**config.mk**
```make
export PLATFORM = asap7
export DESIGN_NAME = ir_key_queue
export DESIGN_NICKNAME = d
export VERILOG_FILES = /design/src/rtl/ir_pkg.sv /design/src/rtl/ir_keymap.sv /design/src/rtl/ir_key_queue.sv
export SDC_FILE = /design/constraint.sdc
export NUM_CORES = 1
export LEC_CHECK = 0
export ABC_AREA = 1
export BUFFER_PORTS_ARGS = -buffer_cell BUFx2_ASAP7_75t_R
export CAP_MARGIN = 15
export CELL_PAD_IN_SITES_DETAIL_PLACEMENT = 0
export CELL_PAD_IN_SITES_GLOBAL_PLACEMENT = 1
export CORE_MARGIN = 1
export CORE_UTILIZATION = 49
export CORNER = BC
export CTS_CLUSTER_DIAMETER = 25
export CTS_CLUSTER_SIZE = 20
export DETAILED_ROUTE_END_ITERATION = 10
export GPL_TIMING_DRIVEN = 0
export PLACE_DENSITY = 0.93
export SYNTH_ARGS = -nofsm -noshare
export SYNTH_HDL_FRONTEND = slang
export SYNTH_SLANG_ARGS = --single-unit
```
**constraint.sdc**
```tcl
# times in ps, capacitances in fF
create_clock -name clk -period 370 [get_ports clk]
set_input_delay 0 -clock clk [delete_from_list [all_inputs] [get_ports clk]]
set_output_delay 0 -clock clk [all_outputs]
set_load 5 [all_outputs]
```
**src/rtl/ir_pkg.sv**
```systemverilog
// ir_pkg: key index type, key index constants and the IR scancode-to-key map
//   key_idx_t      5-bit key index
//   KEY_*          named key indices, KEY_UNKNOWN = 31 for unmapped codes
//   map_scancode   8-bit scancode -> key_idx_t
package ir_pkg;
    typedef logic [4:0] key_idx_t;
    localparam key_idx_t KEY_0       = 5'd0;
    localparam key_idx_t KEY_1       = 5'd1;
    localparam key_idx_t KEY_2       = 5'd2;
    localparam key_idx_t KEY_3       = 5'd3;
    localparam key_idx_t KEY_4       = 5'd4;
    localparam key_idx_t KEY_5       = 5'd5;
    localparam key_idx_t KEY_6       = 5'd6;
    localparam key_idx_t KEY_7       = 5'd7;
    localparam key_idx_t KEY_8       = 5'd8;
    localparam key_idx_t KEY_9       = 5'd9;
    localparam key_idx_t KEY_CHM     = 5'd10;
    localparam key_idx_t KEY_CH      = 5'd11;
    localparam key_idx_t KEY_CHP     = 5'd12;
    localparam key_idx_t KEY_PREV    = 5'd13;
    localparam key_idx_t KEY_NEXT    = 5'd14;
    localparam key_idx_t KEY_PLAY    = 5'd15;
    localparam key_idx_t KEY_VOLM    = 5'd16;
    localparam key_idx_t KEY_VOLP    = 5'd17;
    localparam key_idx_t KEY_EQ      = 5'd18;
    localparam key_idx_t KEY_100P    = 5'd19;
    localparam key_idx_t KEY_200P    = 5'd20;
    localparam key_idx_t KEY_UNKNOWN = 5'd31;

    function automatic key_idx_t map_scancode(input logic [7:0] code);
        case (code)
            8'h16:   map_scancode = KEY_0;
            8'h0C:   map_scancode = KEY_1;
            8'h18:   map_scancode = KEY_2;
            8'h5E:   map_scancode = KEY_3;
            8'h08:   map_scancode = KEY_4;
            8'h1C:   map_scancode = KEY_5;
            8'h5A:   map_scancode = KEY_6;
            8'h42:   map_scancode = KEY_7;
            8'h52:   map_scancode = KEY_8;
            8'h4A:   map_scancode = KEY_9;
            8'h45:   map_scancode = KEY_CHM;
            8'h46:   map_scancode = KEY_CH;
            8'h47:   map_scancode = KEY_CHP;
            8'h44:   map_scancode = KEY_PREV;
            8'h40:   map_scancode = KEY_NEXT;
            8'h43:   map_scancode = KEY_PLAY;
            8'h07:   map_scancode = KEY_VOLM;
            8'h15:   map_scancode = KEY_VOLP;
            8'h09:   map_scancode = KEY_EQ;
            8'h19:   map_scancode = KEY_100P;
            8'h0D:   map_scancode = KEY_200P;
            default: map_scancode = KEY_UNKNOWN;
        endcase
    endfunction
endpackage

```
**src/rtl/ir_keymap.sv**
```systemverilog
// ir_keymap: combinational keymap ROM
//   code  in  8  scancode
//   idx   out 5  key index (KEY_UNKNOWN when unmapped)
module ir_keymap
    import ir_pkg::*;
(
    input  logic [7:0] code,
    output key_idx_t   idx
);
    assign idx = map_scancode(code);
endmodule

```
**src/rtl/ir_key_queue.sv**
```systemverilog
// ir_key_queue: detects new IR scancodes, maps them to key indices and queues them in a FWFT FIFO
//   clk, reset  clock, asynchronous active-high reset
//   code_in     held-level scancode, 8'h00 = no key
//   key_valid/key_ready/key_idx/key_raw  head entry pop interface
//   level       number of queued entries
//   overflow    sticky drop flag, cleared by ovf_clr (a new drop wins)
module ir_key_queue
    import ir_pkg::*;
#(
    parameter int DEPTH        = 4,
    parameter bit DROP_UNKNOWN = 1'b1
) (
    input  logic                     clk,
    input  logic                     reset,
    input  logic [7:0]               code_in,
    output logic                     key_valid,
    input  logic                     key_ready,
    output key_idx_t                 key_idx,
    output logic [7:0]               key_raw,
    output logic [$clog2(DEPTH):0]   level,
    output logic                     overflow,
    input  logic                     ovf_clr
);
    localparam int AW = $clog2(DEPTH);
    logic [7:0]  last_code;
    key_idx_t    idx;
    logic [AW:0] wr_cnt, rd_cnt;
    logic [12:0] mem [DEPTH];
    logic        new_evt, push, pop, full, wr_en;

    ir_keymap u_keymap (.code(code_in), .idx(idx));

    assign new_evt   = (code_in != last_code) && (code_in != 8'h00);
    assign push      = new_evt && !(DROP_UNKNOWN && idx == KEY_UNKNOWN);
    assign level     = wr_cnt - rd_cnt;
    assign key_valid = level != '0;
    assign full      = level == (AW+1)'(DEPTH);
    assign pop       = key_valid && key_ready;
    // a full FIFO still accepts a push when the head leaves on the same edge
    assign wr_en     = push && (!full || pop);
    assign {key_idx, key_raw} = key_valid ? mem[rd_cnt[AW-1:0]] : 13'd0;

    always_ff @(posedge clk or posedge reset) begin
        if (reset) begin
            last_code <= 8'h00;
            wr_cnt    <= '0;
            rd_cnt    <= '0;
            overflow  <= 1'b0;
        end else begin
            if (code_in != last_code) last_code <= code_in;
            if (wr_en) wr_cnt <= wr_cnt + (AW+1)'(1);
            if (pop) rd_cnt <= rd_cnt + (AW+1)'(1);
            overflow <= (push && !wr_en) || (overflow && !ovf_clr);
        end
    end

    always_ff @(posedge clk) begin
        if (wr_en) mem[wr_cnt[AW-1:0]] <= {idx, code_in};
    end
endmodule

```
==> impl_metrics.tcl, run 1 <==
set metrics [dict create \
    grt_max_degree 20 \
    die_h_um 13.73 \
    stdcell_area_um2 75.90 \
    maxCapViolCount 0 \
    crit_path_start_kind "flop" \
    start_util_pct 49.77 \
    clock_sinks 67 \
    core_area_um2 135.4 \
    worst_ir_drop_vdd_mv 8.223 \
    synth-seq-cells 67 \
    async_flop_share_pct 22.39 \
    synth_top_area_share_pct 22.50 \
    numPortBuffers 25 \
    first_iter_violations 50 \
    synthCells 540 \
    final_cells 708 \
    clkPwrFrac_pct 10.2 \
    synth_most_common_cell "INVx1" \
    worstPathMaxFanout 19 \
    worst_pin_slew_ps 62.24 \
    routed-via-count 4427 \
    place_congestion 0.5761 \
    avgSynthCellArea_um2 0.1248 \
    max_slew_margin_pct 80.55 \
    p_sw_uw 831.5 \
    dieArea_um2 188.5 \
    preCtsSetupSlack_ps 2.859 \
    first_pass_iters 3 \
    place_area_um2 72.35 \
    wl_per_cell_um 1.816 \
    setup_violations 0 \
    grt-ovfl-total 0 \
    p_leak_nw 45.76 \
    hold_class "input pin to flop" \
    endpoint_kind "output port" \
    numPlacedInstances 665 \
    p_per_area_mw_per_mm2 24350 \
    via_per_inst 6.253 \
    clock_latency_ps 47 \
    wirelength_um 1286 \
    drv_slew 0 \
    path_clk_slew_ps 17 \
    grt_use_total_pct 8.673 \
    final_nets 630 \
    combPwrFrac_pct 63.3 \
    htree_levels 3 \
    cts_root_buffer "BUFx4" \
    worst_slack_ps 17.11 \
    dpl.hpwl_um 974.8 \
    ys.flop_type "DFFHQNx1" \
    power_mw 1.848 \
    final_util_pct 56.05 \
    synth_top_area_cell "DFFHQNx1" \
    fin_tns_setup_ps 0 \
    ys_seq_area_share_pct 30.93 \
    ys_top_cells_by_area "DFFHQNx1, NAND3x1, OA21x2" \
    drc_errors 0 \
    fin_crit_ps 352.9 \
    grt_pass1_wl_um 2070 \
    critical_path_required_ps 370 \
    intPower_mw 1.016 \
    cts_tree "done" \
    clk_path_buf_depth 2 \
    ant_nets 0 \
    critPathKind "flop to output port" \
    synth_area_um2 67.40 \
    nFillCells 703 \
    num_rows 43 \
    status "completed" \
    finalClockSkew_ps 2.739 \
    seqPwrFrac_pct 26.5 \
    area_growth_pct 12.61 \
    crit_arrival_ps 353 \
    netSwitchingFraction_pct 45.00 \
    yosysUniqueCellTypes 30 \
    timing.fmax_mhz 2834 \
    yosysWarningCount 1 \
    finalHoldViolCount 0 \
    synth_common_cells "INVx1, NAND2x1, OA21x2, OAI21x1, DFFHQNx1" \
    drive_gt1_share_pct 35.69 \
    io_pins 30 \
    rsz0062_at_grt "no" \
    finalHoldWorstSlack_ps 2.353 \
    grt_pass1_vias 4216 \
    die_w_um 13.73 \
    num_antenna_cells 0 \
    finalCritPeriodShare_pct 95.38 \
    numCtsBuffers 9 \
]
-- layer usage --
metal,global-route usage [%],wire (µm)
M4,2.456,84
M6,0,0
M2,19.24,504
M7,0,0
M3,18.32,669
M5,1.999,28
-- cells by family (layout without fill, tap and decap cells) --
family | after synthesis | in the layout | share of synthesized area (%)
DFF | 67 | 67 | 30.93
xor gates and xnor gates | 16 | 16 | 3.829
buffers and inverters | 130 | 198 | 11.42
other | 1 | 15 | 0.06489
and+or+nand+nor | 192 | 192 | 31.88
AOI/OAI and AO/OA | 133 | 133 | 21.57
adders and majority gates | 1 | 1 | 0.3028
-- power groups by stage --
stage / logic [mW] / clock network, mW / registers [mW]
after floorplan: 0.972 / 0 / 0.495
after global placement: 1.15 / 0 / 0.498
after detailed placement: 1.16 / 0 / 0.500
after CTS: 1.16 / 0.188 / 0.490
after global routing: 1.22 / 0.196 / 0.494
final: 1.17 / 0.188 / 0.490
-- layout by cell type, fill, tap and decap left out --
cell,Yosys,layout
INVx2,3,3
NAND3x1,45,45
AOI22x1,2,2
NOR2x1,35,35
XOR2x2,12,12
BUFx4,0,9
OAI22x1,1,1
BUFx2,29,79
DFFASRHQNx1,15,15
TIEHIx1,1,15
XOR2x1,1,1
NAND2x2,9,9
OAI21x1,58,58
NOR2x2,4,4
DFFHQNx1,52,52
AND3x1,5,5
AO21x1,3,3
AND2x4,2,2
NOR3x1,7,7
AND2x2,11,11
INVx1,84,84
AOI21x1,2,2
BUFx4f,2,5
NAND2x1,72,72
BUFx3,3,5
BUFx6f,8,8
AND4x1,2,2
INVx3,1,5
OA21x2,67,67
FAx1,1,1
XNOR2x2,3,3
-- worst max-delay path, stage by stage, from the launching register on --
cell and delay, ps:
DFFASRHQNx1 41, BUFx2 27, INVx1 13, BUFx3 29
NAND2x1 14, FAx1 20, XOR2x2 32, XOR2x2 27
NOR2x1 11, INVx1 18, BUFx2 28, OA21x2 20
BUFx2 19
-- layout make-up --
type                       count  area, µm²  share of cell area, %
sequential                    67      20.85                  27.47
timing repair buffer          53      3.878                  5.109
tap                           86      2.508                  3.304
inverter                      88      3.922                  5.167
tie                           15     0.6561                 0.8644
clock buffer                  12      1.268                  1.671
buffer                        41      3.718                  4.898
clock inverter                 4     0.2916                 0.3842
multi-input combinational    342      38.81                  51.13
-- state kept, by name, summed over array words and instances, names as in the netlist --
name,flops
last_code,8
wr_cnt,3
overflow,1
mem,52
rd_cnt,3
-- final timing paths --
kind	startpoint	end	slack, ps	depth (start not counted)
hold reg to reg	mem[3][2]$_DFFE_PP_	mem[3][2]$_DFFE_PP_	43	3
hold / removal	code_in[0]	last_code[0]$_DFFE_PP0P_	2	4
setup reg to reg	rd_cnt[0]$_DFFE_PP0P_	mem[2][3]$_DFFE_PP_	21	13
min in group asynchronous	reset	last_code[3]$_DFFE_PP0P_	8	6
setup / recovery	rd_cnt[0]$_DFFE_PP0P_	key_raw[3]	17	12
max in group asynchronous	reset	wr_cnt[1]$_DFFE_PP0P_	349	6
-- timing repair --
| action | in CTS | in global routing |
|---|---|---|
| hold endpoints to repair | 50 | 0 |
| hold buffers | 27 | 0 |
| gates resized for setup | 0 | 1 |
| endpoints found under the setup margin | 9 | 9 |
| gates cloned | 0 | 0 |
| pin swaps | 0 | 1 |
| setup buffers | 0 | 1 |
Note: power is estimated with default switching activity, not from simulation.
==> run 2, diff against run 1 <==
Clock period 370 ps to 405 ps, I/O delays scaled along.
==> run 2 against run 1 <==
Effect of this change: largest cell class unchanged; final area about the same; critical path type unchanged; clock power down 9%; clock-buffer cell count unchanged; register-to-register slack better by 13 ps; global-route usage about the same; final cell count unchanged; combinational power down 9%; first-iteration DRC count down 10%; via count up 1.2%; wire length up 0.47%.
==> impl_metrics.tcl, run 2 (synthesis results as in run 1) <==
set metrics [dict create \
    status "completed" \
    die_h_um 13.73 \
    routed-via-count 4479 \
    crit_arrival_ps 375 \
    drive_gt1_share_pct 35.69 \
    critical_path_required_ps 405 \
    fin_tns_setup_ps 0 \
    critPathKind "flop to output port" \
    max_slew_margin_pct 80.42 \
    grt_use_total_pct 8.691 \
    worst_pin_slew_ps 62.64 \
    layout_commonest_cell "INVx1" \
    ant_nets 0 \
    num_rows 43 \
    clkPwrFrac_pct 10.2 \
    reg2reg_from "rd_cnt[0]$_DFFE_PP0P_" \
    timing.fmax_mhz 2668 \
    num_antenna_cells 0 \
    clock_sinks 67 \
    preCtsSetupSlack_ps 37.86 \
    fin_crit_ps 374.8 \
    io_pins 30 \
    reg2reg_slack_ps 33 \
    wl_m2_um 505 \
    seqPwrFrac_pct 26.6 \
    cts_tree "done" \
    grt_pass1_vias 4218 \
    path_clk_slew_ps 17 \
    setup_violations 0 \
    wl_m3_um 666 \
    clock_latency_ps 47 \
    intPower_uw 922.3 \
    finalCritPeriodShare_pct 92.55 \
    endpoint "key_raw[3]" \
    core_area_um2 135.4 \
    finalClockSkew_ps 2.869 \
    worst_slack_ps 30.16 \
    netSwitchingFraction_pct 45.14 \
    dpl.hpwl_um 974.8 \
    clk_path_buf_depth 2 \
    die_w_um 13.73 \
    drc_errors 0 \
    grt_pass1_wl_um 2074 \
    rr_worst_depth 14 \
    r2r_end "mem[2][3]$_DFFE_PP_" \
    setup.worst_path.start "rd_cnt[0]$_DFFE_PP0P_" \
    p_sw_uw 759.0 \
    p_leak_nw 45.72 \
    layout_common_cells "INVx1, BUFx2, NAND2x1, OA21x2, OAI21x1" \
    hold_class "input pin to flop" \
    p_per_area_mw_per_mm2 22160 \
    start_util_pct 49.77 \
    final_nets 630 \
    largest_register_ff_count 52 \
    cts_setup_buffers 0 \
    wirelength_um 1292 \
    area_growth_pct 12.57 \
    wl_m4_um 91 \
    power_mw 1.681 \
    worstHoldStart "code_in[0]" \
    numPortBuffers 25 \
    via_per_inst 6.326 \
    htree_levels 3 \
    crit_path_start_kind "flop" \
    endpoint_kind "output port" \
    maxCapViolCount 0 \
    finalHoldViolCount 0 \
    drv_slew 0 \
    first_iter_violations 45 \
    wl_per_cell_um 1.825 \
    combPwrFrac_pct 63.2 \
    numCtsBuffers 9 \
    worst_ir_drop_vdd_mv 7.466 \
    cts_root_buffer "BUFx4" \
    rsz0062_at_grt "no" \
    place_congestion 0.5761 \
    grt_max_degree 16 \
    worstPathMaxFanout 10 \
    grt-ovfl-total 0 \
    finalHoldWorstSlack_ps 1.985 \
    dieArea_um2 188.5 \
    first_pass_iters 2 \
]
==> run 2: cell count changes in the layout (fill, tap and decap cells not counted) <==
cell / previous run / this run
BUFx3: 5 / 3
BUFx2: 79 / 81
==> run 2: power groups by stage <==
stage	clock network [mW]	logic [mW]	registers (mW)
after floorplan	0	0.888	0.452
after CTS	0.172	1.07	0.448
after detailed placement	0	1.06	0.457
after global routing	0.179	1.10	0.451
final	0.172	1.06	0.447
after global placement	0	1.05	0.455
==> run 2: layout make-up <==
type,instances,area (µm²)
flip-flops and latches,67,20.85
multi-input cells,342,38.81
tie cells,15,0.6561
clock inverters,4,0.2916
clock buffers,12,1.268
inverters,88,3.922
plain buffers,42,3.776
repair buffers,52,3.791
fillers,698,59.54
well taps,86,2.508
==> run 2: worst min path at each step <==
stage | slack, ps | cells after the start | endpoint
after floorplan | -5 | 1 | overflow$_DFF_PP0_
after CTS | 0.8 | 4 | last_code[0]$_DFFE_PP0P_
after detailed placement | 8 | 2 | overflow$_DFF_PP0_
final | 2 | 4 | last_code[0]$_DFFE_PP0P_
after global placement | 7 | 2 | overflow$_DFF_PP0_
after global routing | 0.5 | 4 | last_code[0]$_DFFE_PP0P_
==> run 2: per-layer routing <==
metal | vias up | part of all wire (%) | GRT usage [%]
M1 | 1824 | - | -
M2 | 2480 | 39 | 19.35
M3 | 154 | 52 | 18.30
M4 | 21 | 7.0 | 2.456
M5 | 0 | 2.2 | 1.999
M6 | 0 | 0 | 0
M7 | - | 0 | 0
==> run 2: worst max-delay path: stages (launching register included) <==
cell         delay [ps]
DFFASRHQNx1          41
BUFx2                26
INVx1                12
BUFx2                25
BUFx2                30
NAND2x1              13
FAx1                 19
XOR2x2               32
XOR2x2               26
NOR2x1               11
INVx1                19
BUFx2                28
OA21x2               20
BUFx2                19
==> run 2: what timing repair did <==
item / CTS / global route
endpoints found under the hold margin: 50 / 0
gates resized for setup: 0 / 0
hold buffers: 27 / 0
==> run 2: stage by stage <==
stage	util (%)	instances	area [µm²]
after floorplan	-	554	68.02
after global placement	53.42	665	72.35
after detailed placement	53.42	665	72.35
after CTS	56.03	708	75.87
after global routing	56.03	708	75.87
final	56.03	708	75.87
==> run 3, diff against run 2 <==
Settings changed: ABC_AREA 1 to not set.
==> run 3 against run 2 <==
Effect of this change: worst setup slack gained 18 ps; non-clock buffer count increased by 7; flip-flop and latch count is the same; global-route usage down 0.15 points; synthesized cell count fell by 21%; worst hold slack gained 1.9 ps; clock power grew 62%; die area down 15%; maximum frequency up 4.9%; power down 11%; sequential share of layout area is 4.5 points higher; clock-buffer cell count up 2.
==> impl_metrics.tcl, run 3 <==
set metrics [dict create \
    status "completed" \
    finalCritPeriodShare_pct 88.19 \
    area_growth_pct 17.63 \
    finalHoldViolCount 0 \
    place_area_um2 60.11 \
    yosysWarningCount 1 \
    cts_root_buffer "BUFx2" \
    grt_use_total_pct 8.542 \
    synth_top_area_cell "DFFHQNx1" \
    grt_pass1_wl_um 1764 \
    layout_common_cells "BUFx2, NAND2x1, DFFHQNx1, OA21x2, INVx1" \
    stdcell_area_um2 65.26 \
    ys_seq_area_share_pct 37.58 \
    io_pins 30 \
    path_clk_slew_ps 27 \
    nFillCells 582 \
    finalClockSkew_ps 3.798 \
    avgSynthCellArea_um2 0.1305 \
    first_pass_iters 3 \
    numPortBuffers 24 \
    synth_common_cells "NAND2x1, DFFHQNx1, OA21x2, INVx1, OA211x2" \
    dieArea_um2 159.8 \
    largest_register_ff_count 52 \
    htree_levels 3 \
    power_mw 1.492 \
    final_nets 520 \
    worstPathMaxFanout 10 \
    first_iter_violations 60 \
    fin_tns_setup_ps 0 \
    fin_crit_ps 357.2 \
    start_util_pct 49.78 \
    clk_path_buf_depth 2 \
    drive_gt1_share_pct 45.79 \
    wl_m3_um 546 \
    clock_latency_ps 47 \
    setup_violations 0 \
    ant_nets 0 \
    clock_sinks 67 \
    crit_arrival_ps 357 \
    grt_pass1_vias 3650 \
    endpoint_kind "output port" \
    die_w_um 12.64 \
    ys.flop_type "DFFHQNx1" \
    layout_commonest_cell "BUFx2" \
    cts-resized-gates 0 \
    synth_most_common_cell "NAND2x1" \
    cts_setup_buffers 0 \
    critical_path_required_ps 405 \
    num_rows 39 \
    synthCells 425 \
    via_per_inst 6.462 \
    worst_pin_slew_ps 48.88 \
    drc_errors 0 \
    die_h_um 12.64 \
    num_antenna_cells 0 \
    synth-seq-cells 67 \
    dpl.hpwl_um 747.8 \
    routed-via-count 3806 \
    timing.fmax_mhz 2800 \
    yosysUniqueCellTypes 39 \
    p_leak_nw 43.55 \
    hold_buffers 32 \
    core_area_um2 111.5 \
    wl_per_cell_um 1.829 \
    hold_class "input pin to flop" \
    place_congestion 0.5353 \
    reg2reg_slack_ps 55 \
    cts_tree "done" \
    crit_path_start_kind "flop" \
    grt_max_degree 16 \
    ys_top_cells_by_area "DFFHQNx1, NAND2x1, DFFASRHQNx1" \
    wl_m2_um 434 \
    p_per_area_mw_per_mm2 22860 \
    max_slew_margin_pct 84.73 \
    synth_area_um2 55.48 \
    numCtsBuffers 9 \
    wl_m4_um 72 \
    synth_top_area_share_pct 27.33 \
    final_util_pct 58.56 \
    drv_slew 0 \
    rsz0062_at_grt "no" \
    async_flop_share_pct 22.39 \
    worst_ir_drop_vdd_mv 9.991 \
    critPathKind "flop to output port" \
    wirelength_um 1077 \
    grt-ovfl-total 0 \
    maxCapViolCount 0 \
]
[run 3: cell count changes in the layout (fill, tap and decap cells not counted), sizes merged, moves of 9 or more]
cell	change
NAND2	-11
OA21	-19
OAI21	-55
NOR2	-23
AO21	+14
INV	-41
NAND3	-44
OR4	+12
OA211	+29
BUF	+9
[run 3: final timing paths]
kind                                       startpoint                  endpoint  cells after the start
max in group asynchronous                       reset  last_code[3]$_DFFE_PP0P_                      6
worst min-delay path                       code_in[5]  last_code[5]$_DFFE_PP0P_                      5
worst min register to register    mem[3][5]$_DFFE_PP_       mem[3][5]$_DFFE_PP_                      2
worst max-delay path            rd_cnt[0]$_DFFE_PP0P_                key_raw[4]                     10
min in group asynchronous                       reset     wr_cnt[2]$_DFFE_PP0P_                      6
worst max register to register  rd_cnt[0]$_DFFE_PP0P_     wr_cnt[2]$_DFFE_PP0P_                     12
[run 3: power breakdown]
| part | leakage [nW] | internal, mW | switching (mW) | total, mW |
|---|---|---|---|---|
| logic | 31.9 | 0.383 | 0.405 | 0.788 |
| registers | 9.17 | 0.372 | 0.0535 | 0.426 |
| clock network | 2.53 | 0.179 | 0.0984 | 0.278 |
| total | 43.6 | 0.934 | 0.557 | 1.49 |
[run 3: metal layers]
metal | GRT usage [%] | vias up | share of wire, %
M7 | 0 | - | 0
M6 | 0 | 0 | 0
M5 | 2.039 | 0 | 2.1
M4 | 2.269 | 31 | 6.7
M3 | 17.91 | 190 | 51
M2 | 19.31 | 2049 | 40
M1 | - | 1536 | -
[run 3: critical path, cell delays in order (launching register included)]
cell         delay, ps
DFFASRHQNx1         60
INVx1               29
BUFx2               30
NAND2x1             11
FAx1                18
XNOR2x2             26
XNOR2x2             26
OR3x1               36
BUFx2               31
OA21x2              18
BUFx2               19
[run 3: cell type report]
class	count	area (µm²)	share of cell area (%)
timing repair buffer	57	4.155	6.367
buffer	44	5.001	7.663
clock buffer	14	2.639	4.044
sequential	67	20.85	31.95
tap	78	2.274	3.485
inverter	50	2.260	3.463
clock inverter	1	0.1021	0.1564
tie	15	0.6561	1.005
multi-input combinational	263	27.32	41.87
[run 3: cell families (layout without fill, tap and decap cells)]
family	count (synthesis)	after routing	synth area share, %
buffers and inverters	94	166	13.09
XOR/XNOR	17	17	4.941
adder cells (fa/ha/maj)	1	1	0.3679
AO/OA/AOI/OAI	105	105	20.24
other	1	15	0.07884
AND/OR/NAND/NOR	140	140	23.71
flip-flops	67	67	37.58
[run 3: metrics by stage]
step	setup WS, ps	instances	hold WS [ps]
3_5_place_dp	59.03	541	6.633
3_3_place_gp	61.15	541	6.180
5_1_grt	32.95	589	0.5087
6_report	47.81	589	3.923
4_1_cts	47.80	588	0.1605
2_1_floorplan	82.64	439	-5.893
